===== src/rtl/display_rotator_n.sv =====
// N-channel 7-segment source rotator: cycles through enabled channels with a fixed dwell,
// supporting hold and manual advance. All outputs are registered.
module display_rotator_n #(
  parameter int NUM_CH       = 4,
  parameter int DATA_W       = 16,
  parameter int DWELL_CYCLES = 200000000,
  localparam int CH_W        = $clog2(NUM_CH),
  localparam int CNT_W       = $clog2(DWELL_CYCLES)
) (
  input  logic                     clk100Mhz,
  input  logic                     rst,
  input  logic [NUM_CH*DATA_W-1:0] ch_data,
  input  logic [NUM_CH-1:0]        ch_enable,
  input  logic [NUM_CH-1:0]        dp_mask,
  input  logic                     hold,
  input  logic                     next_pulse,
  output logic [DATA_W-1:0]        display_value,
  output logic                     dp,
  output logic [CH_W-1:0]          ch_sel,
  output logic                     blank,
  output logic                     rotate_strobe
);

  typedef enum logic {S_BLANK, S_SHOW} state_t;

  localparam logic [CNT_W-1:0] CNT_MAX = CNT_W'(DWELL_CYCLES - 1);

  state_t              state_q, state_d;
  logic [CH_W-1:0]     ch_sel_q, ch_sel_d;
  logic [CNT_W-1:0]    cnt_q, cnt_d;
  logic [DATA_W-1:0]   display_value_q, display_value_d;
  logic                dp_q, dp_d;
  logic                blank_q, blank_d;
  logic                rotate_strobe_q, rotate_strobe_d;

  logic [DATA_W-1:0]   ch_word [NUM_CH];
  logic [CH_W-1:0]     lowest_idx;
  logic [CH_W-1:0]     next_idx;
  logic                next_found;
  logic [CH_W:0]       sum;
  logic [CH_W-1:0]     cand;
  logic                advance;

  always_comb begin
    for (int k = 0; k < NUM_CH; k++) begin
      ch_word[k] = ch_data[k*DATA_W +: DATA_W];
    end
  end

  always_comb begin
    lowest_idx = '0;
    for (int i = NUM_CH - 1; i >= 0; i--) begin
      if (ch_enable[i]) lowest_idx = CH_W'(i);
    end
  end

  // Circular search starting just past the current channel; offset NUM_CH lands back on
  // ch_sel itself, so a lone enabled channel keeps its index.
  always_comb begin
    next_idx   = ch_sel_q;
    next_found = 1'b0;
    sum        = '0;
    cand       = '0;
    for (int i = 1; i <= NUM_CH; i++) begin
      sum = {1'b0, ch_sel_q} + (CH_W+1)'(i);
      if (sum >= (CH_W+1)'(NUM_CH)) sum = sum - (CH_W+1)'(NUM_CH);
      cand = sum[CH_W-1:0];
      if (!next_found && ch_enable[cand]) begin
        next_idx   = cand;
        next_found = 1'b1;
      end
    end
  end

  always_comb begin
    state_d         = state_q;
    ch_sel_d        = ch_sel_q;
    cnt_d           = cnt_q;
    display_value_d = '0;
    dp_d            = 1'b0;
    blank_d         = 1'b1;
    advance         = 1'b0;

    case (state_q)
      S_BLANK: begin
        cnt_d = '0;
        if (|ch_enable) begin
          ch_sel_d = lowest_idx;
          state_d  = S_SHOW;
        end
      end
      S_SHOW: begin
        display_value_d = ch_word[ch_sel_q];
        dp_d            = dp_mask[ch_sel_q];
        blank_d         = 1'b0;
        advance         = (!hold && (cnt_q == CNT_MAX)) || next_pulse || !ch_enable[ch_sel_q];
        if (ch_enable == '0) begin
          state_d = S_BLANK;
          cnt_d   = '0;
        end else if (advance) begin
          ch_sel_d = next_idx;
          cnt_d    = '0;
        end else if (!hold) begin
          cnt_d = cnt_q + 1'b1;
        end
      end
      default: state_d = S_BLANK;
    endcase

    rotate_strobe_d = (ch_sel_d != ch_sel_q);
  end

  always_ff @(posedge clk100Mhz or posedge rst) begin
    if (rst) begin
      state_q         <= S_BLANK;
      ch_sel_q        <= '0;
      cnt_q           <= '0;
      display_value_q <= '0;
      dp_q            <= 1'b0;
      blank_q         <= 1'b1;
      rotate_strobe_q <= 1'b0;
    end else begin
      state_q         <= state_d;
      ch_sel_q        <= ch_sel_d;
      cnt_q           <= cnt_d;
      display_value_q <= display_value_d;
      dp_q            <= dp_d;
      blank_q         <= blank_d;
      rotate_strobe_q <= rotate_strobe_d;
    end
  end

  assign display_value = display_value_q;
  assign dp            = dp_q;
  assign ch_sel        = ch_sel_q;
  assign blank         = blank_q;
  assign rotate_strobe = rotate_strobe_q;

endmodule


===== config.mk =====
export PLATFORM = ihp-sg13g2
export DESIGN_NAME = display_rotator_n
export DESIGN_NICKNAME = d
export VERILOG_FILES = /design/src/rtl/display_rotator_n.sv
export SDC_FILE = /design/constraint.sdc
export NUM_CORES = 1
export LEC_CHECK = 0
export ABC_AREA = 0
export BUFFER_PORTS_ARGS = -buffer_cell sg13g2_buf_2
export CORE_MARGIN = 17
export CORE_UTILIZATION = 34
export DETAILED_ROUTE_END_ITERATION = 12
export PLACE_DENSITY_LB_ADDON = 0.05
export SLEW_MARGIN = 0
export SYNTH_ARGS = -nofsm -noshare
export SYNTH_HDL_FRONTEND = slang
export SYNTH_SLANG_ARGS = --single-unit
export TNS_END_PERCENT = 20

===== constraint.sdc =====
create_clock -name clk100Mhz -period 1.9 [get_ports clk100Mhz]
set_clock_uncertainty 0.2 [all_clocks]
set_input_delay 0.095 -clock clk100Mhz [delete_from_list [all_inputs] [get_ports clk100Mhz]]
set_output_delay 0.095 -clock clk100Mhz [all_outputs]
set_load 0.02 [all_outputs]

===== ihp-sg13g2_excerpts/config.mk =====
# Excerpt of ihp-sg13g2/config.mk
# A value set with ?= is a default, which the design's own settings replace.
export DONT_USE_CELLS += \
sg13g2_lgcp_1 \
sg13g2_sighold \
sg13g2_slgcp_1 \
sg13g2_dfrbp_2
export CORE_MARGIN ?= 17.5
export PLACE_DENSITY ?= 0.65
export MIN_ROUTING_LAYER    ?= Metal2
export MAX_ROUTING_LAYER    ?= Metal5

===== ihp-sg13g2_excerpts/tech.lef =====
# Excerpt of ihp-sg13g2/lef/sg13g2_tech.lef
LAYER Metal1
  TYPE ROUTING ;
  DIRECTION HORIZONTAL ;
  PITCH 0.42 ;
  WIDTH 0.16 ;
END Metal1
LAYER Metal2
  TYPE ROUTING ;
  DIRECTION VERTICAL ;
  PITCH 0.48 ;
  WIDTH 0.20 ;
END Metal2
LAYER Metal3
  TYPE ROUTING ;
  DIRECTION HORIZONTAL ;
  PITCH 0.42 ;
  WIDTH 0.20 ;
END Metal3
LAYER Metal4
  TYPE ROUTING ;
  DIRECTION VERTICAL ;
  PITCH 0.48 ;
  WIDTH 0.20 ;
END Metal4
LAYER Metal5
  TYPE ROUTING ;
  DIRECTION HORIZONTAL ;
  PITCH 0.42 ;
  WIDTH 0.20 ;
END Metal5
# Excerpt of ihp-sg13g2/lef/sg13g2_stdcell.lef
SITE CoreSite
  CLASS CORE ;
  SIZE 0.48 BY 3.78 ;
END CoreSite

===== ihp-sg13g2_excerpts/setRC.tcl =====
# Excerpt of ihp-sg13g2/setRC.tcl
# kohm/um and pF/um, for estimates until the routed wires are extracted.
set_layer_rc -layer Metal2 -resistance 2.53519E-03 -capacitance 1.69121E-04
set_layer_rc -layer Metal3 -resistance 1.54329E-03 -capacitance 1.82832E-04
set_layer_rc -layer Metal4 -resistance 6.31424E-04 -capacitance 1.66454E-04
set_layer_rc -layer Metal5 -resistance 6.84051E-04 -capacitance 8.57431E-05
set_wire_rc -signal -resistance 2.07259E-03 -capacitance 1.73072E-04
set_wire_rc -clock -resistance 2.48603E-03 -capacitance 1.44812E-04

===== ihp-sg13g2_excerpts/cells.lib =====
/* An excerpt, not the whole library; the values are those that the flow read. It holds, for a
   selection of cell families, the type with the most instances after synthesis of the first run. It
   also covers part of the worst setup path after synthesis of the first run. Some of that path's
   arcs have their delay table, in full. Of an arc's conditions, only those that set its delay on
   the path are kept. Everything else is left out. */
/* ihp-sg13g2/lib/sg13g2_stdcell_typ_1p20V_25C.lib */
library (sg13g2_stdcell_typ_1p20V_25C) {
  delay_model : table_lookup;
  capacitive_load_unit (1,pf);
  leakage_power_unit : "1pW";
  time_unit : "1ns";
  voltage_unit : "1V";
  nom_temperature : 25;
  nom_voltage : 1.2;
  operating_conditions (sg13g2_stdcell_typ_1p20V_25C) {
    process : 1;
    temperature : 25;
    voltage : 1.2;
  }
  lu_table_template (TIMING_DELAY_7x7ds1) {
    variable_1 : input_net_transition;
    variable_2 : total_output_net_capacitance;
  }
  cell (sg13g2_and2_1) {
    area : 9.072;
    cell_leakage_power : 137.61;
    pin (X) {
      direction : "output";
      function : "(A*B)";
    }
    pin (A) {
      direction : "input";
      capacitance : 0.00254256;
    }
    pin (B) {
      direction : "input";
      capacitance : 0.00253612;
    }
  }
  cell (sg13g2_buf_2) {
    area : 9.072;
    pin (X) {
      direction : "output";
      function : "A";
      timing () {
        related_pin : "A";
        timing_sense : positive_unate;
        timing_type : combinational;
        cell_rise (TIMING_DELAY_7x7ds1) {
          index_1 ("0.0186, 0.0966, 0.174, 0.3294, 0.6408, 1.263, 2.5074");
          index_2 ("0.001, 0.0468, 0.078, 0.1296, 0.216, 0.36, 0.6");
          values ( \
            "0.0560683, 0.126202, 0.169967, 0.241918, 0.362315, 0.562233, 0.895548", \
            "0.0935084, 0.164723, 0.20844, 0.280341, 0.400506, 0.601202, 0.934418", \
            "0.117733, 0.190429, 0.234213, 0.306203, 0.42641, 0.626761, 0.960431", \
            "0.152792, 0.229717, 0.272788, 0.344359, 0.46425, 0.664215, 0.997503", \
            "0.200937, 0.287749, 0.330368, 0.401223, 0.520785, 0.719891, 1.05289", \
            "0.26609, 0.368462, 0.411913, 0.48229, 0.601108, 0.800279, 1.13212", \
            "0.354724, 0.48041, 0.528316, 0.600564, 0.719995, 0.917843, 1.24889" \
          );
        }
      }
    }
    pin (A) {
      direction : "input";
      capacitance : 0.00261926;
    }
  }
  cell (sg13g2_dfrbpq_1) {
    area : 48.9888;
    cell_leakage_power : 510.516;
    pin (Q) {
      direction : "output";
      function : "IQ";
      timing () {
        related_pin : "CLK";
        timing_sense : non_unate;
        timing_type : rising_edge;
        cell_rise (TIMING_DELAY_7x7ds1) {
          index_1 ("0.0186, 0.0966, 0.174, 0.3294, 0.6408, 1.263, 2.5074");
          index_2 ("0.001, 0.0234, 0.039, 0.0648, 0.108, 0.18, 0.3");
          values ( \
            "0.156312, 0.221556, 0.264872, 0.336742, 0.456284, 0.655461, 0.98727", \
            "0.193883, 0.259702, 0.303134, 0.374646, 0.494267, 0.693571, 1.02603", \
            "0.219552, 0.28525, 0.328671, 0.400172, 0.519756, 0.718981, 1.05283", \
            "0.258003, 0.323679, 0.367198, 0.438686, 0.558207, 0.75734, 1.0894", \
            "0.313349, 0.378983, 0.422406, 0.494019, 0.613563, 0.812697, 1.14462", \
            "0.389671, 0.455303, 0.498808, 0.570266, 0.689911, 0.889149, 1.22102", \
            "0.492522, 0.55849, 0.601935, 0.673454, 0.793027, 0.992345, 1.32417" \
          );
        }
      }
    }
    pin (CLK) {
      direction : "input";
      capacitance : 0.00276968;
    }
    pin (D) {
      direction : "input";
      capacitance : 0.00141962;
    }
    pin (RESET_B) {
      direction : "input";
      capacitance : 0.00508666;
    }
    ff (IQ,IQN) {
      clear : "RESET_B'";
      clocked_on : "CLK";
      next_state : "D";
    }
  }
  cell (sg13g2_mux4_1) {
    area : 38.1024;
    cell_leakage_power : 464.975;
    pin (X) {
      direction : "output";
      function : "(A0*(!S0*!S1))+(A1*(S0*!S1))+(A2*(!S0*S1))+(A3*(S0*S1))";
      timing () {
        related_pin : "S0";
        timing_sense : negative_unate;
        timing_type : combinational;
        when : "(A2 * !A3 * S1)";
        cell_fall (TIMING_DELAY_7x7ds1) {
          index_1 ("0.0186, 0.0966, 0.174, 0.3294, 0.6408, 1.263, 2.5074");
          index_2 ("0.001, 0.0234, 0.039, 0.0648, 0.108, 0.18, 0.3");
          values ( \
            "0.194835, 0.275779, 0.316005, 0.376246, 0.473544, 0.633285, 0.898353", \
            "0.234428, 0.315231, 0.355565, 0.416041, 0.513167, 0.672991, 0.938279", \
            "0.259685, 0.3404, 0.380296, 0.440952, 0.538142, 0.697789, 0.963171", \
            "0.296848, 0.377372, 0.417106, 0.477745, 0.574825, 0.734406, 0.999884", \
            "0.352369, 0.433161, 0.472763, 0.533236, 0.630368, 0.789764, 1.05485", \
            "0.432988, 0.514317, 0.554269, 0.61458, 0.711835, 0.871289, 1.13639", \
            "0.545097, 0.628162, 0.66899, 0.729649, 0.827378, 0.987331, 1.25271" \
          );
        }
      }
    }
    pin (A0) {
      direction : "input";
      capacitance : 0.0027824;
    }
    pin (A1) {
      direction : "input";
      capacitance : 0.00275974;
    }
    pin (A2) {
      direction : "input";
      capacitance : 0.00278105;
    }
    pin (A3) {
      direction : "input";
      capacitance : 0.00284281;
    }
    pin (S0) {
      direction : "input";
      capacitance : 0.00824878;
    }
    pin (S1) {
      direction : "input";
      capacitance : 0.00501805;
    }
  }
  cell (sg13g2_nor2_1) {
    area : 7.2576;
    cell_leakage_power : 82.9235;
    pin (Y) {
      direction : "output";
      function : "!(A+B)";
    }
    pin (A) {
      direction : "input";
      capacitance : 0.00304068;
    }
    pin (B) {
      direction : "input";
      capacitance : 0.00291906;
    }
  }
}

# --- Word-level counts from Yosys, hierarchy flattened ---
# Index checks and enable logic that the tools add are counted.
op_classes:
  bitwise: 2
  magnitude_cmp: 10
  eq_ne: 3
  n_reduce_logical: 13
  add_sub_neg: 9
  muxes: 44
op_table:
  columns: ["op", "count"]
  rows:
  - ["28-bit two-way mux", 3]
  - ["28-bit one-hot mux with 2 select lines", 1]
  - ["16-bit two-way mux", 3]
  - ["16-bit binary-select mux with 2-bit select", 1]
  - ["2-bit two-way mux", 15]
  - ["28-bit by 1-bit adder with 28-bit output (second input constant)", 1]
  - ["28-bit equality test (second input constant)", 1]
  - ["3-bit greater-or-equal comparator (second input constant)", 5]
  - ["2-bit by 3-bit < comparator with 1-bit output (second input constant)", 5]
  - ["1-bit two-way mux", 13]
  - ["1-bit binary-select mux with 2-bit select", 6]
  - ["2-bit by 1-bit subtractor with 2-bit output (second input constant)", 4]
  - ["2-bit by 2-bit adder with 3-bit output (second input constant)", 2]
  - ["1-bit zero test", 5]
  - ["1-bit logical AND", 4]
  - ["4-bit zero test", 1]
  - ["4-bit by 2-bit != test with 1-bit output (second input constant)", 1]
  - ["2-bit one-hot mux with 2 select lines", 1]
  - ["4-bit OR reduction", 1]
  - ["2-bit by 1-bit adder with 3-bit output (second input constant)", 1]
  - ["2-bit by 3-bit adder with 3-bit output (second input constant)", 1]
  - ["2-bit inverter with 3-bit output", 1]
  - ["1-bit logical OR", 2]
  - ["2-bit != test", 1]
  - ["2 further kinds", 2]
word_totals:
  in_bits: 76
  elab_cells: 88
  register_bits: 50

# --- Logic depth before layout (Yosys ltp) ---
# Gate-level depths: netlist of the first run.
logic_depth:
  depth_word: 19
  ltp_mapped: 7

# --- Worst setup path before layout of the first run ---
# Ideal clock, no wire load.
synth_path:
  kind: "reg-to-reg"
  from: "reg ch_sel_q[0], in the netlist ch_sel[0]"
  to: "reg display_value_q[10], in the netlist display_value[10]"
  slack_ns: 0.425
  setup_time_ns: 0.117
  path_stages_with_launch: 6
  n_path_buf: 3
  t_arrival_ns: 1.158
  required_time_ns: 1.583
  cell_sequence: "dfrbpq_1 -> buf_2 -> buf_2 -> buf_2 -> mux4_1 -> and2_1"
synth_via:
  elab_chain_len: 5
synth_rtl:
  columns: ["element", "line", "rtl"]
  rows:
  - ["start, declared", "29", "logic [CH_W-1:0] ch_sel_q, ch_sel_d;"]
  - ["start signal, assigned", "124", "ch_sel_q <= ch_sel_d;"]
  - ["2-bit inverter with 3-bit output (not written as such)", "93", "display_value_d = ch_word[ch_sel_q];"]
  - ["16-bit binary-select mux with 2-bit select", "93", null]
  - ["16-bit two-way mux (not written as such) (2 in a row)", "93", null]
  - ["16-bit two-way mux", "84", "case (state_q)"]
  - ["named net display_value_d[10]", "31", "logic [DATA_W-1:0] display_value_q, display_value_d;"]
  - ["end signal, assigned", "126", "display_value_q <= display_value_d;"]
  - ["end, declared", "31", null]
# The timed path passes the listed nets, and every way through them passes these cells. The select of a mux whose other input is x is not followed.
# A chain may end at the register's enable or synchronous reset.

# --- Final worst setup path of the first run ---
layout_path:
  from: "reg ch_sel_q[1], in the netlist ch_sel[1]"
  to: "reg display_value_q[2], in the netlist display_value[2]"
# Same word-level chain as after synthesis.

# --- Cells and area after synthesis of the first run, for the excerpt's cell types ---
synth_cell_usage:
  columns: ["cell_type", "count", "area_um2"]
  rows:
  - ["dfrbpq_1", 50, 2449.4]
  - ["nor2_1", 34, 246.8]
  - ["and2_1", 21, 190.5]
  - ["mux4_1", 18, 685.8]
  - ["buf_2", 4, 36.3]
  - ["other types (27)", 123, 1335.4]
  - ["total", 250, 4944.2]

# --- Worst setup path after synthesis of the first run, arc by arc ---
# Ideal clock, no wire load.
synth_path_start:
  kind: "reg-to-reg"
  launch_clk_at_ns: 0.0000
synth_path_arcs:
  columns: ["cell_type", "pins", "edges", "input_slew_ns", "fanout", "output_load_pF", "arc_delay_ns", "out_arrival_ns"]
  rows:
  - ["dfrbpq_1", "CLK->Q", "rise->rise", 0.0000, 2, 0.0227, 0.2103, 0.2103]
  - ["buf_2", "A->X", "rise->rise", 0.1003, 8, 0.0305, 0.1406, 0.3509]
  - ["buf_2", "A->X", "rise->rise", 0.0741, 10, 0.0870, 0.2098, 0.5607]
  - ["buf_2", "A->X", "rise->rise", 0.1853, 10, 0.0911, 0.2553, 0.8160]
  - ["mux4_1", "S0->X", "rise->fall", 0.1942, 1, 0.0025, 0.2699, 1.0858]
  - ["and2_1", "B->X", "fall->fall", 0.0393, 1, 0.0014, 0.0721, 1.1579]
synth_path_end:
  t_arrival_ns: 1.1579
  required_time_ns: 1.5829
  slack_ns: 0.4250

==> results.rst, run 1 <==
.. list-table::
   :header-rows: 1

   * - Metric
     - Value
   * - Tot GR Track Use
     - 6.39%
   * - Unique cell type count in the Yosys netlist
     - 32
   * - Core occupancy in the finished layout
     - 49.1%
   * - Unrepaired setup endpoints after global routing
     - false
   * - Cts bufs inserted
     - 9
   * - I/O Pins
     - 97
   * - Max-cap violation count
     - 0
   * - Worst min-delay path endpoint
     - display_value[1]$_DFF_PP0_
   * - Width of the die
     - 155 um
   * - Class of the most critical hold timing path
     - in2reg
   * - Clock H-tree levels
     - 3
   * - Vias in the first global route
     - 2625
   * - Portion of the clock cycle consumed by the worst path in the final layout
     - 93.7%
   * - Fraction of final layout cells with drive strength greater than 1
     - 27.6%
   * - Nets in the synthesized netlist
     - 326
   * - Number of synthesized register bits
     - 50
   * - Clock transition time at the flip-flop clock pins of the worst setup and hold paths
     - 50 ps
   * - Count of nets after finishing
     - 500
   * - Worst slew slack as a fraction of its limit
     - 88.0%
   * - R2R Setup Slk
     - 120 ps
   * - Wirelength per Cell
     - 25.3 um
   * - Buffer levels on the longest clock path
     - 2
   * - Switching power total
     - 0.834 mW
   * - Overall via count from detail_route
     - 2367
   * - Number of max-slew violations in the final report
     - 0
   * - Fmax
     - 562 MHz
   * - Setup Viol. Count Final
     - 0
   * - Peak fanout along the critical path
     - 8
   * - Total number of clock tree sinks
     - 50
   * - Area of the die
     - 0.0239 mm2
   * - Worst VDD drop
     - 0.00681 V
   * - Relative contribution of the clock network to total power
     - 11.8%
   * - Post-detailed-routing wire length
     - 10.8 mm
   * - First-pass GRT wire length
     - 17.1 mm
   * - Cell internal pwr
     - 2.70 mW
   * - Length in cells of the worst reg-to-reg path
     - 6
   * - Signed area change from the synthesized netlist to the final layout
     - 39.7%
   * - Core area
     - 0.0141 mm2
   * - Startpoint type of the worst setup path
     - register
   * - Least-Margin Pin Slew
     - 300 ps
   * - Initial DRT Pass Iterations
     - 4
   * - Syn avg cell area
     - 19.8 um2
   * - Cell area after technology mapping
     - 0.00494 mm2
   * - Antenna cell count
     - 0
   * - Type of the setup path with the least slack
     - reg2reg
   * - Max-fanout violation count
     - 0
   * - Routed via count divided by cell count
     - 5.53
   * - Critical Path RT
     - 1820 ps
   * - Worst Hold Depth
     - 3
   * - Most frequently used flop master after synthesis
     - sg13g2_dfrbpq_1
   * - Endpoint arrival time on the critical path
     - 1700 ps
   * - Source-to-sink clock delay at the later pin of the worst-skew pair
     - 240 ps
   * - Detail Placement HPWL
     - 8.08 mm
   * - Leakage component of the power
     - 494 nW
   * - HP Start
     - ch_data[49]
   * - Cells after synthesis
     - 250
   * - Starting density of the core
     - 35.2%
   * - Layout fillers
     - 811
   * - Worst slack, placed
     - 175 ps
   * - FF-to-FF Start
     - ch_sel[1]$_DFF_PP0_
   * - Run status
     - finished clean
   * - N_taps
     - 0
   * - Sequential share of the synthesized area
     - 49.5%
   * - Clock root cell
     - sg13g2_buf_4
   * - Tmin final
     - 1780 ps
   * - Power per unit of standard cell area
     - 512 mW/mm2
   * - Final setup TNS
     - 0 ps
   * - Final-report hold violation count
     - 0
   * - Antenna-violating nets left
     - 0
   * - Capture instance of the worst register-to-register path
     - display_value[2]$_DFF_PP0_
   * - Number of DRC violations after detailed routing
     - 0
   * - Count of warnings emitted by yosys
     - 1
   * - Overall overflow remaining after global route
     - 0
   * - Sw Ratio
     - 23.6%
   * - Reg power frac
     - 49.8%
   * - Minimum setup slack in the final design
     - 120 ps
   * - Gpl congestion
     - 0.601
   * - Antenna violations before repair
     - 0
   * - Pin count of the biggest net entering global routing
     - 9
   * - Number of I/O port buffers
     - 96
   * - Initial drt markers
     - 116
   * - Type of destination of the critical path
     - register
   * - Proportion of power drawn by combinational gates
     - 38.4%
   * - TritonCTS clock tree
     - done
   * - Placement Rows
     - 31
   * - Chip Height
     - 155 um
==> final cells by class <==
type	count	area (um2)	share of cell area, %
Sequential cell	50	2450	35.5
Clock buffer	9	131	1.89
Clock inverter	6	32.7	0.473
Multi-Input combinational cell	179	2320	33.6
Inverter	11	59.9	0.867
Timing Repair Buffer	173	1910	27.7
==> sequential cells by signal, indices dropped and copies added (netlist names) <==
register	flops
blank	1
ch_sel	2
cnt_q	28
display_value	16
dp	1
rotate_strobe	1
state_q	1
==> critical path, cell delays in order (launching register included) <==
cell,delay [ps]
sg13g2_dfrbpq_1,270
sg13g2_buf_1,170
sg13g2_buf_1,220
sg13g2_buf_2,210
sg13g2_mux4_1,150
sg13g2_dlygate4sd3_1,380
sg13g2_and2_1,70
==> cells by family (layout without fill, tap and decap cells) <==
kind of cell | after synthesis | count (layout) | share of synthesized area, %
AO/OA/AOI/OAI | 12 | 12 | 2.31
XOR/XNOR | 27 | 27 | 7.93
buffers and inverters | 21 | 199 | 3.49
flip-flops | 50 | 50 | 49.5
multiplexers | 20 | 20 | 14.6
AND/OR/NAND/NOR | 120 | 120 | 22.1
==> placed cells by master, fill, tap and decap left out, types with 4 or more instances in the layout <==
master and n:
sg13g2_and2_1 21, sg13g2_buf_1 19, sg13g2_buf_2 102, sg13g2_buf_4 9
sg13g2_dfrbpq_1 50, sg13g2_dlygate4sd3_1 52, sg13g2_inv_1 17, sg13g2_mux4_1 18
sg13g2_nand2_1 14, sg13g2_nand2b_1 4, sg13g2_nand3_1 7, sg13g2_nand4_1 10
sg13g2_nor2_1 34, sg13g2_nor3_1 10, sg13g2_o21ai_1 8, sg13g2_xnor2_1 10
sg13g2_xor2_1 17
==> per-layer routing <==
| metal | vias up | routed length (um) | global-route usage, % |
|---|---|---|---|
| Metal1 | 1285 | - | - |
| Metal2 | 1059 | 5730 | 15.7 |
| Metal3 | 23 | 4940 | 10.4 |
| Metal4 | 0 | 145 | 0 |
| Metal5 | - | 0 | 0 |
==> power groups by stage <==
stage | combinational [mW] | clock [mW] | sequential [mW]
2_1_floorplan | 0.757 | 0 | 1.89
3_3_place_gp | 1.21 | 0 | 1.79
3_5_place_dp | 1.20 | 0 | 1.79
4_1_cts | 1.35 | 0.437 | 1.77
5_1_grt | 1.46 | 0.477 | 1.78
6_report | 1.36 | 0.417 | 1.76
==> worst max path at each step <==
stage	depth (start not counted)	start	slack, ps	to
final	6	ch_sel[1]$_DFF_PP0_	120	display_value[2]$_DFF_PP0_
after global routing	6	ch_sel[1]$_DFF_PP0_	10	display_value[2]$_DFF_PP0_
after CTS	6	ch_sel[1]$_DFF_PP0_	10	display_value[2]$_DFF_PP0_
after detailed placement	7	cnt_q[14]$_DFFE_PP0P_	170	cnt_q[0]$_DFFE_PP0P_
after global placement	7	cnt_q[14]$_DFFE_PP0P_	220	cnt_q[0]$_DFFE_PP0P_
after floorplan	5	ch_sel[0]$_DFF_PP0_	420	display_value[10]$_DFF_PP0_
==> synth_stat cells (2+ instances only) <==
master / count / area, um2
sg13g2_mux2_1: 2 / 36.3
sg13g2_nor3_1: 10 / 90.7
sg13g2_o21ai_1: 8 / 72.6
sg13g2_inv_1: 11 / 59.9
sg13g2_nand4_1: 10 / 109
sg13g2_xnor2_1: 10 / 145
sg13g2_or4_1: 3 / 43.5
sg13g2_a21oi_1: 3 / 27.2
sg13g2_nor2b_1: 2 / 18.1
sg13g2_nand3b_1: 2 / 25.4
sg13g2_nor4_1: 2 / 21.8
sg13g2_xor2_1: 17 / 247
sg13g2_nand2_1: 14 / 102
sg13g2_nor2_1: 34 / 247
sg13g2_mux4_1: 18 / 686
sg13g2_nor2_2: 3 / 32.7
sg13g2_dfrbpq_1: 50 / 2450
sg13g2_buf_1: 4 / 29.0
sg13g2_nand3_1: 7 / 63.5
sg13g2_nand2b_1: 4 / 36.3
sg13g2_buf_8: 2 / 47.2
sg13g2_buf_2: 4 / 36.3
sg13g2_and2_1: 21 / 191
==> timing repair <==
action | in CTS | in global routing
hold buffers | 48 | 4
resized for setup | 0 | 2
setup buffers | 0 | 0
setup endpoints to repair | 0 | 2
endpoints found under the hold margin | 25 | 3
==> metrics by stage <==
step	area, um2	cells	hold WS (ps)	power (mW)
3_3_place_gp	5890	361	105	3.00
5_1_grt	6910	428	0.209	3.72
3_5_place_dp	5890	361	109	2.99
6_report	6910	428	19.2	3.54
4_1_cts	6840	424	0.184	3.56
2_1_floorplan	4940	250	3.92	2.64
Power figures use the tool's default switching activity.
==> inputs of run 2 (changes only) <==
--- a/config.mk
+++ b/config.mk
@@ -8,7 +8,7 @@
 export ABC_AREA = 0
 export BUFFER_PORTS_ARGS = -buffer_cell sg13g2_buf_2
 export CORE_MARGIN = 17
-export CORE_UTILIZATION = 34
+export CORE_UTILIZATION = 52
 export DETAILED_ROUTE_END_ITERATION = 12
 export PLACE_DENSITY_LB_ADDON = 0.05
 export SLEW_MARGIN = 0
==> run 2 against run 1 <==
- final area down 2.4%
- sequential share of layout area up 0.86 points
- clock-buffer cell count unchanged
- register-to-register slack about the same
- cell count down 2.1%
- first-iteration DRC count up 37%
- highest routed layer unchanged
- flip-flop and latch count unchanged
- total power up 2.7%
- sequential power about the same
- global-route usage up 2.6 points
- via count up 2.7%
==> results.rst, run 2 (same netlist as run 1, synthesis figures left out) <==
.. list-table::
   :header-rows: 1

   * - Metric
     - Value
   * - Buffer levels on the longest clock path
     - 2 (unchanged)
   * - Setup Viol. Count Final
     - 0 (unchanged)
   * - Peak fanout along the critical path
     - 8 (unchanged)
   * - First-pass GRT wire length
     - 17.3 mm (+1.2%)
   * - Pin count of the biggest net entering global routing
     - 9 (unchanged)
   * - Most common cell after layout, fill and taps aside
     - sg13g2_buf_2
   * - Max reg flops
     - 28 (unchanged)
   * - Run status
     - finished clean
   * - TritonCTS clock tree
     - done
   * - Total number of clock tree sinks
     - 50 (unchanged)
   * - Number of max-slew violations in the final report
     - 0 (unchanged)
   * - Leakage component of the power
     - 204 nW (-59%)
   * - Worst VDD drop
     - 0.00482 V (-29%)
   * - Tot GR Track Use
     - 8.99% (+2.6 points)
   * - Chip Height
     - 132 um (-15%)
   * - Detail Placement HPWL
     - 7.86 mm (-2.8%)
   * - Wirelength per Cell
     - 27.0 um (+6.7%)
   * - Placement Rows
     - 25 (-19%)
   * - Number of I/O port buffers
     - 96 (unchanged)
   * - Type of the setup path with the least slack
     - reg2reg
   * - Least-Margin Pin Slew
     - 343 ps (+43.2 ps)
   * - Area of the die
     - 0.0173 mm2 (-28%)
   * - Post-CTS setup repair buffer count
     - 0 (unchanged)
   * - Critical Path RT
     - 1820 ps (about the same)
   * - Fraction of final layout cells with drive strength greater than 1
     - 27.2% (-0.36 points)
   * - Antenna-violating nets left
     - 0 (unchanged)
   * - Count of nets after finishing
     - 491 (-1.8%)
   * - Startpoint type of the worst setup path
     - register
   * - Clock root cell
     - sg13g2_buf_4
   * - Overall via count from detail_route
     - 2430 (+2.7%)
   * - Worst slew slack as a fraction of its limit
     - 86.3% (-1.7 points)
   * - Width of the die
     - 132 um (-15%)
   * - Gpl congestion
     - 0.602 (+0.15%)
   * - Unrepaired setup endpoints after global routing
     - false
   * - Overall overflow remaining after global route
     - 0 (unchanged)
   * - Portion of the clock cycle consumed by the worst path in the final layout
     - 93.6% (-0.11 points)
   * - N_taps
     - 0 (unchanged)
   * - Clock H-tree levels
     - 3 (unchanged)
   * - Endpoint arrival time on the critical path
     - 1700 ps (about the same)
   * - Cts bufs inserted
     - 9 (unchanged)
   * - Vias in the first global route
     - 2519 (-4.0%)
   * - Clock transition time at the flip-flop clock pins of the worst setup and hold paths
     - 50 ps (about the same)
   * - Max-cap violation count
     - 0 (unchanged)
   * - Register name with the most flops
     - cnt_q
   * - Starting density of the core
     - 54.0% (+19 points)
   * - I/O Pins
     - 97 (unchanged)
   * - Final setup TNS
     - 0 ps (unchanged)
   * - Core area
     - 0.00916 mm2 (-35%)
   * - Type of destination of the critical path
     - register
   * - Final-report hold violation count
     - 0 (unchanged)
   * - Highest-count cells in the layout ignoring fill and taps
     - 98 x sg13g2_buf_2, 50 x sg13g2_dfrbpq_1, 42 x sg13g2_dlygate4sd3_1, 34 x sg13g2_nor2_1, 24 x sg13g2_buf_1
   * - Routed via count divided by cell count
     - 5.80 (+4.9%)
   * - Antenna violations before repair
     - 0 (unchanged)
   * - Initial DRT Pass Iterations
     - 4 (unchanged)
   * - Fmax
     - 562 MHz (+0.12%)
   * - Initial drt markers
     - 159 (+37%)
   * - Source-to-sink clock delay at the later pin of the worst-skew pair
     - 230 ps (about the same)
   * - Post-detailed-routing wire length
     - 11.3 mm (+4.5%)
   * - Post-layout instance count excluding filler cells
     - 419 (-2.1%)
   * - Number of DRC violations after detailed routing
     - 0 (unchanged)
   * - Total chip power
     - 3.63 mW (+2.7%)
   * - Antenna cell count
     - 0 (unchanged)
   * - Tmin final
     - 1780 ps (-2.06 ps)
   * - Placed cell count
     - 362 (+0.28%)
   * - Class of the most critical hold timing path
     - in2reg
   * - Signed area change from the synthesized netlist to the final layout
     - 36.4%
   * - Max-fanout violation count
     - 0 (unchanged)
   * - Power per unit of standard cell area
     - 539 mW/mm2 (+5.1%)
run 2: cell count changes in the layout (fill, tap and decap cells not counted), sizes merged:
cell         previous run  this run
dlygate4sd3            52        42
buf                   130       131
run 2: routing by layer:
layer | vias to the layer above | wire (um) | track usage (%)
Metal3 | 46 | 4560 | 13.2
Metal4 | 0 | 304 | 0.327
Metal1 | 1263 | - | -
Metal5 | - | 0 | 0
Metal2 | 1121 | 6430 | 23.9
run 2: repair_timing:
item,in CTS,in global routing
hold buffers,34,8
endpoints found under the setup margin,0,13
gates resized for setup,0,2
hold endpoints to repair,23,4
run 2: power by group:
group          internal [mW]  switching, mW
sequential              1.71         0.0455
clock                  0.184          0.225
combinational          0.884          0.587
run 2: path summary, 6_finish.rpt:
kind / startpoint / end / slack [ps] / depth (start not counted)
worst min-delay path: ch_enable[2] / ch_sel[1]$_DFF_PP0_ / 60 / 5
worst max register to register: ch_sel[0]$_DFF_PP0_ / display_value[6]$_DFF_PP0_ / 120 / 5
worst max-delay path: ch_sel[0]$_DFF_PP0_ / display_value[6]$_DFF_PP0_ / 120 / 5
min in group asynchronous: rst / display_value[7]$_DFF_PP0_ / 300 / 3
max in group asynchronous: rst / cnt_q[26]$_DFFE_PP0P_ / 670 / 5
worst min register to register: state_q$_DFF_PP0_ / display_value[8]$_DFF_PP0_ / 100 / 1
run 2: critical path: stages, from the launching register on:
cell                  delay, ps
sg13g2_dfrbpq_1             240
sg13g2_buf_1                210
sg13g2_buf_2                260
sg13g2_mux4_1               280
sg13g2_dlygate4sd3_1        390
sg13g2_and2_1                80
run 2: cell type report:
cell class                      instances  area, um2
Clock buffer                            9        131
Clock inverter                          6       32.7
Fill cell                             389       2420
Inverter                               11       59.9
Multi-Input combinational cell        179       2320
Sequential cell                        50       2450
Timing Repair Buffer                  164       1750
run 2: metrics by stage:
stage / hold WS (ps) / util, % / setup slack [ps] / area (um2)
finish: 59.2 / 73.6 / 122 / 6740
global route: 56.8 / 73.6 / 8.26 / 6740
CTS: 0.217 / 72.1 / 9.47 / 6610
detailed placement: 88.9 / 64.3 / 161 / 5890
global placement: 86.6 / 64.3 / 226 / 5890
floorplan: 3.92 / - / 425 / 4940
==> inputs of run 3 (changes only) <==
--- a/config.mk
+++ b/config.mk
@@ -5,10 +5,10 @@
 export SDC_FILE = /design/constraint.sdc
 export NUM_CORES = 1
 export LEC_CHECK = 0
-export ABC_AREA = 0
+export ABC_AREA = 1
 export BUFFER_PORTS_ARGS = -buffer_cell sg13g2_buf_2
 export CORE_MARGIN = 17
-export CORE_UTILIZATION = 52
+export CORE_UTILIZATION = 53
 export DETAILED_ROUTE_END_ITERATION = 12
 export PLACE_DENSITY_LB_ADDON = 0.05
 export SLEW_MARGIN = 0
==> run 3 against run 2 <==
- the flow now finishes with violations (negative hold slack)
- utilization grew 4.9 points
- global-route usage rose by 2.9 points
- setup slack got worse by 82 ps
- synthesized cell count rose by 65%
- clock-buffer cell count stayed put
- final area grew 16%
- clock power grew 1%
- register-to-register slack got worse by 80 ps
- via count rose by 50%
- first-iteration DRC count rose to 2.8 times the previous value
- critical path type unchanged
- critical endpoint unchanged
- highest routed layer is now Metal5
==> results.rst, run 3 <==
.. list-table::
   :header-rows: 1

   * - Metric
     - Value
   * - Run status
     - finished, violations left
   * - Failing checks
     - negative hold slack
   * - Clock root cell
     - sg13g2_buf_4
   * - Type of the setup path with the least slack
     - reg2reg
   * - Starting density of the core
     - 55.2% (+1.2 points)
   * - Vias in the first global route
     - 3595 (+43%)
   * - Most frequently used flop master after synthesis
     - sg13g2_dfrbpq_1
   * - Count of warnings emitted by yosys
     - 1 (unchanged)
   * - N_taps
     - 0 (unchanged)
   * - Initial DRT Pass Iterations
     - 4 (unchanged)
   * - Antenna-violating nets left
     - 0 (unchanged)
   * - Multiplexer share of the synthesized area
     - 0% (-15 points)
   * - Placement Rows
     - 26 (+4.0%)
   * - Critical Path RT
     - 1790 ps (-30 ps)
   * - Portion of the clock cycle consumed by the worst path in the final layout
     - 97.9% (+4.3 points)
   * - Tot GR Track Use
     - 11.8% (+2.9 points)
   * - Proportion of power drawn by combinational gates
     - 45.3% (+4.8 points)
   * - Most area-hungry cell type in the Yosys netlist
     - sg13g2_dfrbpq_1
   * - Number of DRC violations after detailed routing
     - 0 (unchanged)
   * - Fraction of final layout cells with drive strength greater than 1
     - 21.9% (-5.3 points)
   * - Switching power total
     - 1.31 mW (+53%)
   * - Post-layout instance count excluding filler cells
     - 613 (+46%)
   * - Top post-synthesis cells by count
     - 55 x sg13g2_nand2_1, 50 x sg13g2_dfrbpq_1, 49 x sg13g2_nor2_1
   * - Signed area change from the synthesized netlist to the final layout
     - 42.3%
   * - Fmax
     - 538 MHz (-4.4%)
   * - Cell area after technology mapping
     - 0.00549 mm2 (+11%)
   * - Source-to-sink clock delay at the later pin of the worst-skew pair
     - 240 ps (about the same)
   * - Area of the die
     - 0.0184 mm2 (+6.6%)
   * - HP Start
     - next_pulse
   * - Worst slew slack as a fraction of its limit
     - 90.4% (+4.1 points)
   * - Startpoint type of the worst setup path
     - register
   * - Cell internal pwr
     - 2.75 mW (-1.0%)
   * - Overall via count from detail_route
     - 3653 (+50%)
   * - Final-report hold violation count
     - 1 (+1)
   * - Max-cap violation count
     - 0 (unchanged)
   * - Fraction of synthesized cell area in xor and xnor cells
     - 1.06% (-6.9 points)
   * - Clock H-tree levels
     - 3 (unchanged)
   * - Initial drt markers
     - 450 (+180%)
   * - Dominant combinational cell family by area after synthesis
     - simple AND/OR/NAND/NOR gates
   * - Leakage component of the power
     - 210 nW (+2.9%)
   * - Reg power frac
     - 44.4% (-3.8 points)
   * - Length in cells of the worst reg-to-reg path
     - 8 (+3)
   * - Number of synthesized register bits
     - 50 (unchanged)
   * - Max reg flops
     - 28 (unchanged)
   * - Minimum setup slack in the final design
     - 40.4 ps (-81.6 ps)
   * - Worst min-delay path endpoint
     - cnt_q[19]$_DFFE_PP0P_
   * - Placed cell count
     - 523 (+44%)
   * - Most common cell after layout, fill and taps aside
     - sg13g2_buf_2
   * - Sw Ratio
     - 32.3% (+8.7 points)
   * - Cts bufs inserted
     - 9 (unchanged)
   * - First-pass GRT wire length
     - 24.1 mm (+39%)
   * - Highest-count cells in the layout ignoring fill and taps
     - 102 x sg13g2_buf_2, 74 x sg13g2_dlygate4sd3_1, 55 x sg13g2_nand2_1, 50 x sg13g2_inv_1, 49 x sg13g2_nor2_1
   * - Most used standard cell by instance count after synthesis
     - sg13g2_nand2_1
   * - Cells after synthesis
     - 413 (+65%)
   * - Hold WS
     - -8.22 ps (-67.4 ps)
   * - Worst slack, placed
     - 209 ps (+47.4 ps)
   * - Biggest area contributors in the synthesized netlist
     - sg13g2_dfrbpq_1 45%, sg13g2_nand2_1 7.3%, sg13g2_a21oi_1 7.1%, sg13g2_nor2_1 6.5%, sg13g2_nand2b_1 5.8%
   * - Post-synthesis compound-gate area fraction
     - 11.2% (+8.9 points)
   * - Endpoint arrival time on the critical path
     - 1750 ps (+50 ps)
   * - Yosys top cell area share
     - 44.6% (-4.9 points)
   * - Type of destination of the critical path
     - register
   * - Core area
     - 0.00995 mm2 (+8.6%)
   * - Least-Margin Pin Slew
     - 241 ps (-102 ps)
   * - Total number of clock tree sinks
     - 50 (unchanged)
   * - Capture instance of the worst register-to-register path
     - display_value[6]$_DFF_PP0_
   * - Peak fanout along the critical path
     - 8 (unchanged)
   * - Post-detailed-routing wire length
     - 15.6 mm (+38%)
   * - Nets in the synthesized netlist
     - 489 (+50%)
   * - Routed via count divided by cell count
     - 5.96 (+2.8%)
   * - Sequential share of the synthesized area
     - 44.6% (-4.9 points)
   * - Register name with the most flops
     - cnt_q
   * - Width of the die
     - 136 um (+3.2%)
   * - I/O Pins
     - 97 (unchanged)
   * - Syn avg cell area
     - 13.3 um2 (-33%)
   * - Detail Placement HPWL
     - 9.23 mm (+17%)
   * - R2R Setup Slk
     - 40 ps (-80 ps)
   * - Number of I/O port buffers
     - 96 (unchanged)
   * - Unique cell type count in the Yosys netlist
     - 28 (-13%)
   * - Unrepaired setup endpoints after global routing
     - true
   * - Setup Viol. Count Final
     - 0 (unchanged)
   * - Relative contribution of the clock network to total power
     - 10.3% (-1.0 points)
   * - Gpl congestion
     - 0.592 (-1.6%)
   * - Overall overflow remaining after global route
     - 0 (unchanged)
   * - Buffer levels on the longest clock path
     - 2 (unchanged)
   * - Wirelength per Cell
     - 25.4 um (-5.9%)
   * - Antenna violations before repair
     - 0 (unchanged)
   * - Count of nets after finishing
     - 685 (+40%)
   * - Power per unit of standard cell area
     - 520 mW/mm2 (-3.5%)
   * - TritonCTS clock tree
     - done
   * - Worst Hold Depth
     - 6 (+1)
   * - Pin count of the biggest net entering global routing
     - 9 (unchanged)
   * - Simple-gate area share of the yosys netlist
     - 35.1% (+13 points)
   * - Antenna cell count
     - 0 (unchanged)
   * - Max-fanout violation count
     - 0 (unchanged)
   * - Number of max-slew violations in the final report
     - 0 (unchanged)
   * - Worst VDD drop
     - 0.00723 V (+50%)
   * - Clock transition time at the flip-flop clock pins of the worst setup and hold paths
     - 50 ps (about the same)
   * - Tmin final
     - 1860 ps (+81.6 ps)
   * - Chip Height
     - 136 um (+3.2%)
   * - Class of the most critical hold timing path
     - in2reg
   * - FF-to-FF Start
     - ch_sel[1]$_DFF_PP0_
[run 3: changes by cell type after synthesis, moves of 14 or more]
cell and delta:
sg13g2_nand2_1 +41, sg13g2_a21oi_1 +40, sg13g2_inv_1 +34, sg13g2_nand2b_1 +31, sg13g2_nand3_1 +28, sg13g2_mux4_1 -18
sg13g2_and2_1 -15, sg13g2_nor2_1 +15, sg13g2_xor2_1 -15, sg13g2_o21ai_1 +14
[run 3: per-layer routing]
layer | wire length, um | track usage, %
Metal4 | 1810 | 1.82
Metal3 | 5650 | 15.1
Metal5 | 13 | 0
Metal2 | 8080 | 32.9
[run 3: stage by stage]
| stage | instance area, um2 | setup TNS (ps) | util (%) | hold slack [ps] | power (mW) |
|---|---|---|---|---|---|
| 2_1_floorplan | 5490 | 0 | - | 19.5 | 2.73 |
| 3_3_place_gp | 6410 | 0 | 64.4 | 48.5 | 3.11 |
| 3_5_place_dp | 6410 | 0 | 64.4 | 45.3 | 3.14 |
| 4_1_cts | 7790 | 0 | 78.2 | 34.6 | 3.89 |
| 5_1_grt | 7810 | -4.83 | 78.5 | 1.01 | 4.27 |
| 6_report | 7810 | 0 | 78.5 | -8.22 | 4.06 |
[run 3: cells by family (layout without fill, tap and decap cells)]
logic type	Yosys count	count (layout)
AND/OR/NAND/NOR	227	227
XOR/XNOR	4	4
AO/OA/AOI/OAI	67	67
buffers and inverters	65	265
flip-flops	50	50
[run 3: layout make-up]
type / count / area (um2)
timing repair buffer: 202 / 2320
fill: 359 / 2140
multi-input combinational: 298 / 2600
sequential: 50 / 2450
clock inverter: 6 / 32.7
inverter: 48 / 276
clock buffer: 9 / 131
[run 3: how the worst max path moves through the flow]
stage	slack, ps	cells after the start	endpoint	start
4_1_cts	20	7	display_value[6]$_DFF_PP0_	ch_sel[1]$_DFF_PP0_
3_3_place_gp	290	13	cnt_q[24]$_DFFE_PP0P_	hold
3_5_place_dp	210	13	cnt_q[24]$_DFFE_PP0P_	hold
5_1_grt	-5	8	display_value[6]$_DFF_PP0_	ch_sel[1]$_DFF_PP0_
2_1_floorplan	450	10	cnt_q[15]$_DFFE_PP0P_	ch_sel[0]$_DFF_PP0_
6_report	40	8	display_value[6]$_DFF_PP0_	ch_sel[1]$_DFF_PP0_
[run 3: power groups by stage]
| stage | Combinational [mW] | Sequential [mW] | Clock, mW |
|---|---|---|---|
| 4_1_cts | 1.68 | 1.79 | 0.422 |
| 5_1_grt | 1.98 | 1.82 | 0.471 |
| 6_report | 1.84 | 1.80 | 0.416 |
| 2_1_floorplan | 0.821 | 1.91 | 0 |
| 3_3_place_gp | 1.30 | 1.82 | 0 |
| 3_5_place_dp | 1.33 | 1.81 | 0 |
[run 3: worst max-delay path, cell delays in order, from the launching register on]
cell and delay [ps]:
sg13g2_dfrbpq_2 240, sg13g2_inv_2 80, sg13g2_buf_2 140, sg13g2_buf_2 140, sg13g2_buf_1 150, sg13g2_a21oi_1 100, sg13g2_o21ai_1 90, sg13g2_dlygate4sd3_1 420
sg13g2_a21oi_1 140
[run 3: what timing repair did]
item / 4_1_cts / 5_1_grt
hold buffers: 74 / 0
setup buffers: 0 / 1
endpoints found under the hold margin: 28 / 0
endpoints found under the setup margin: 0 / 18
gates resized for setup: 0 / 10
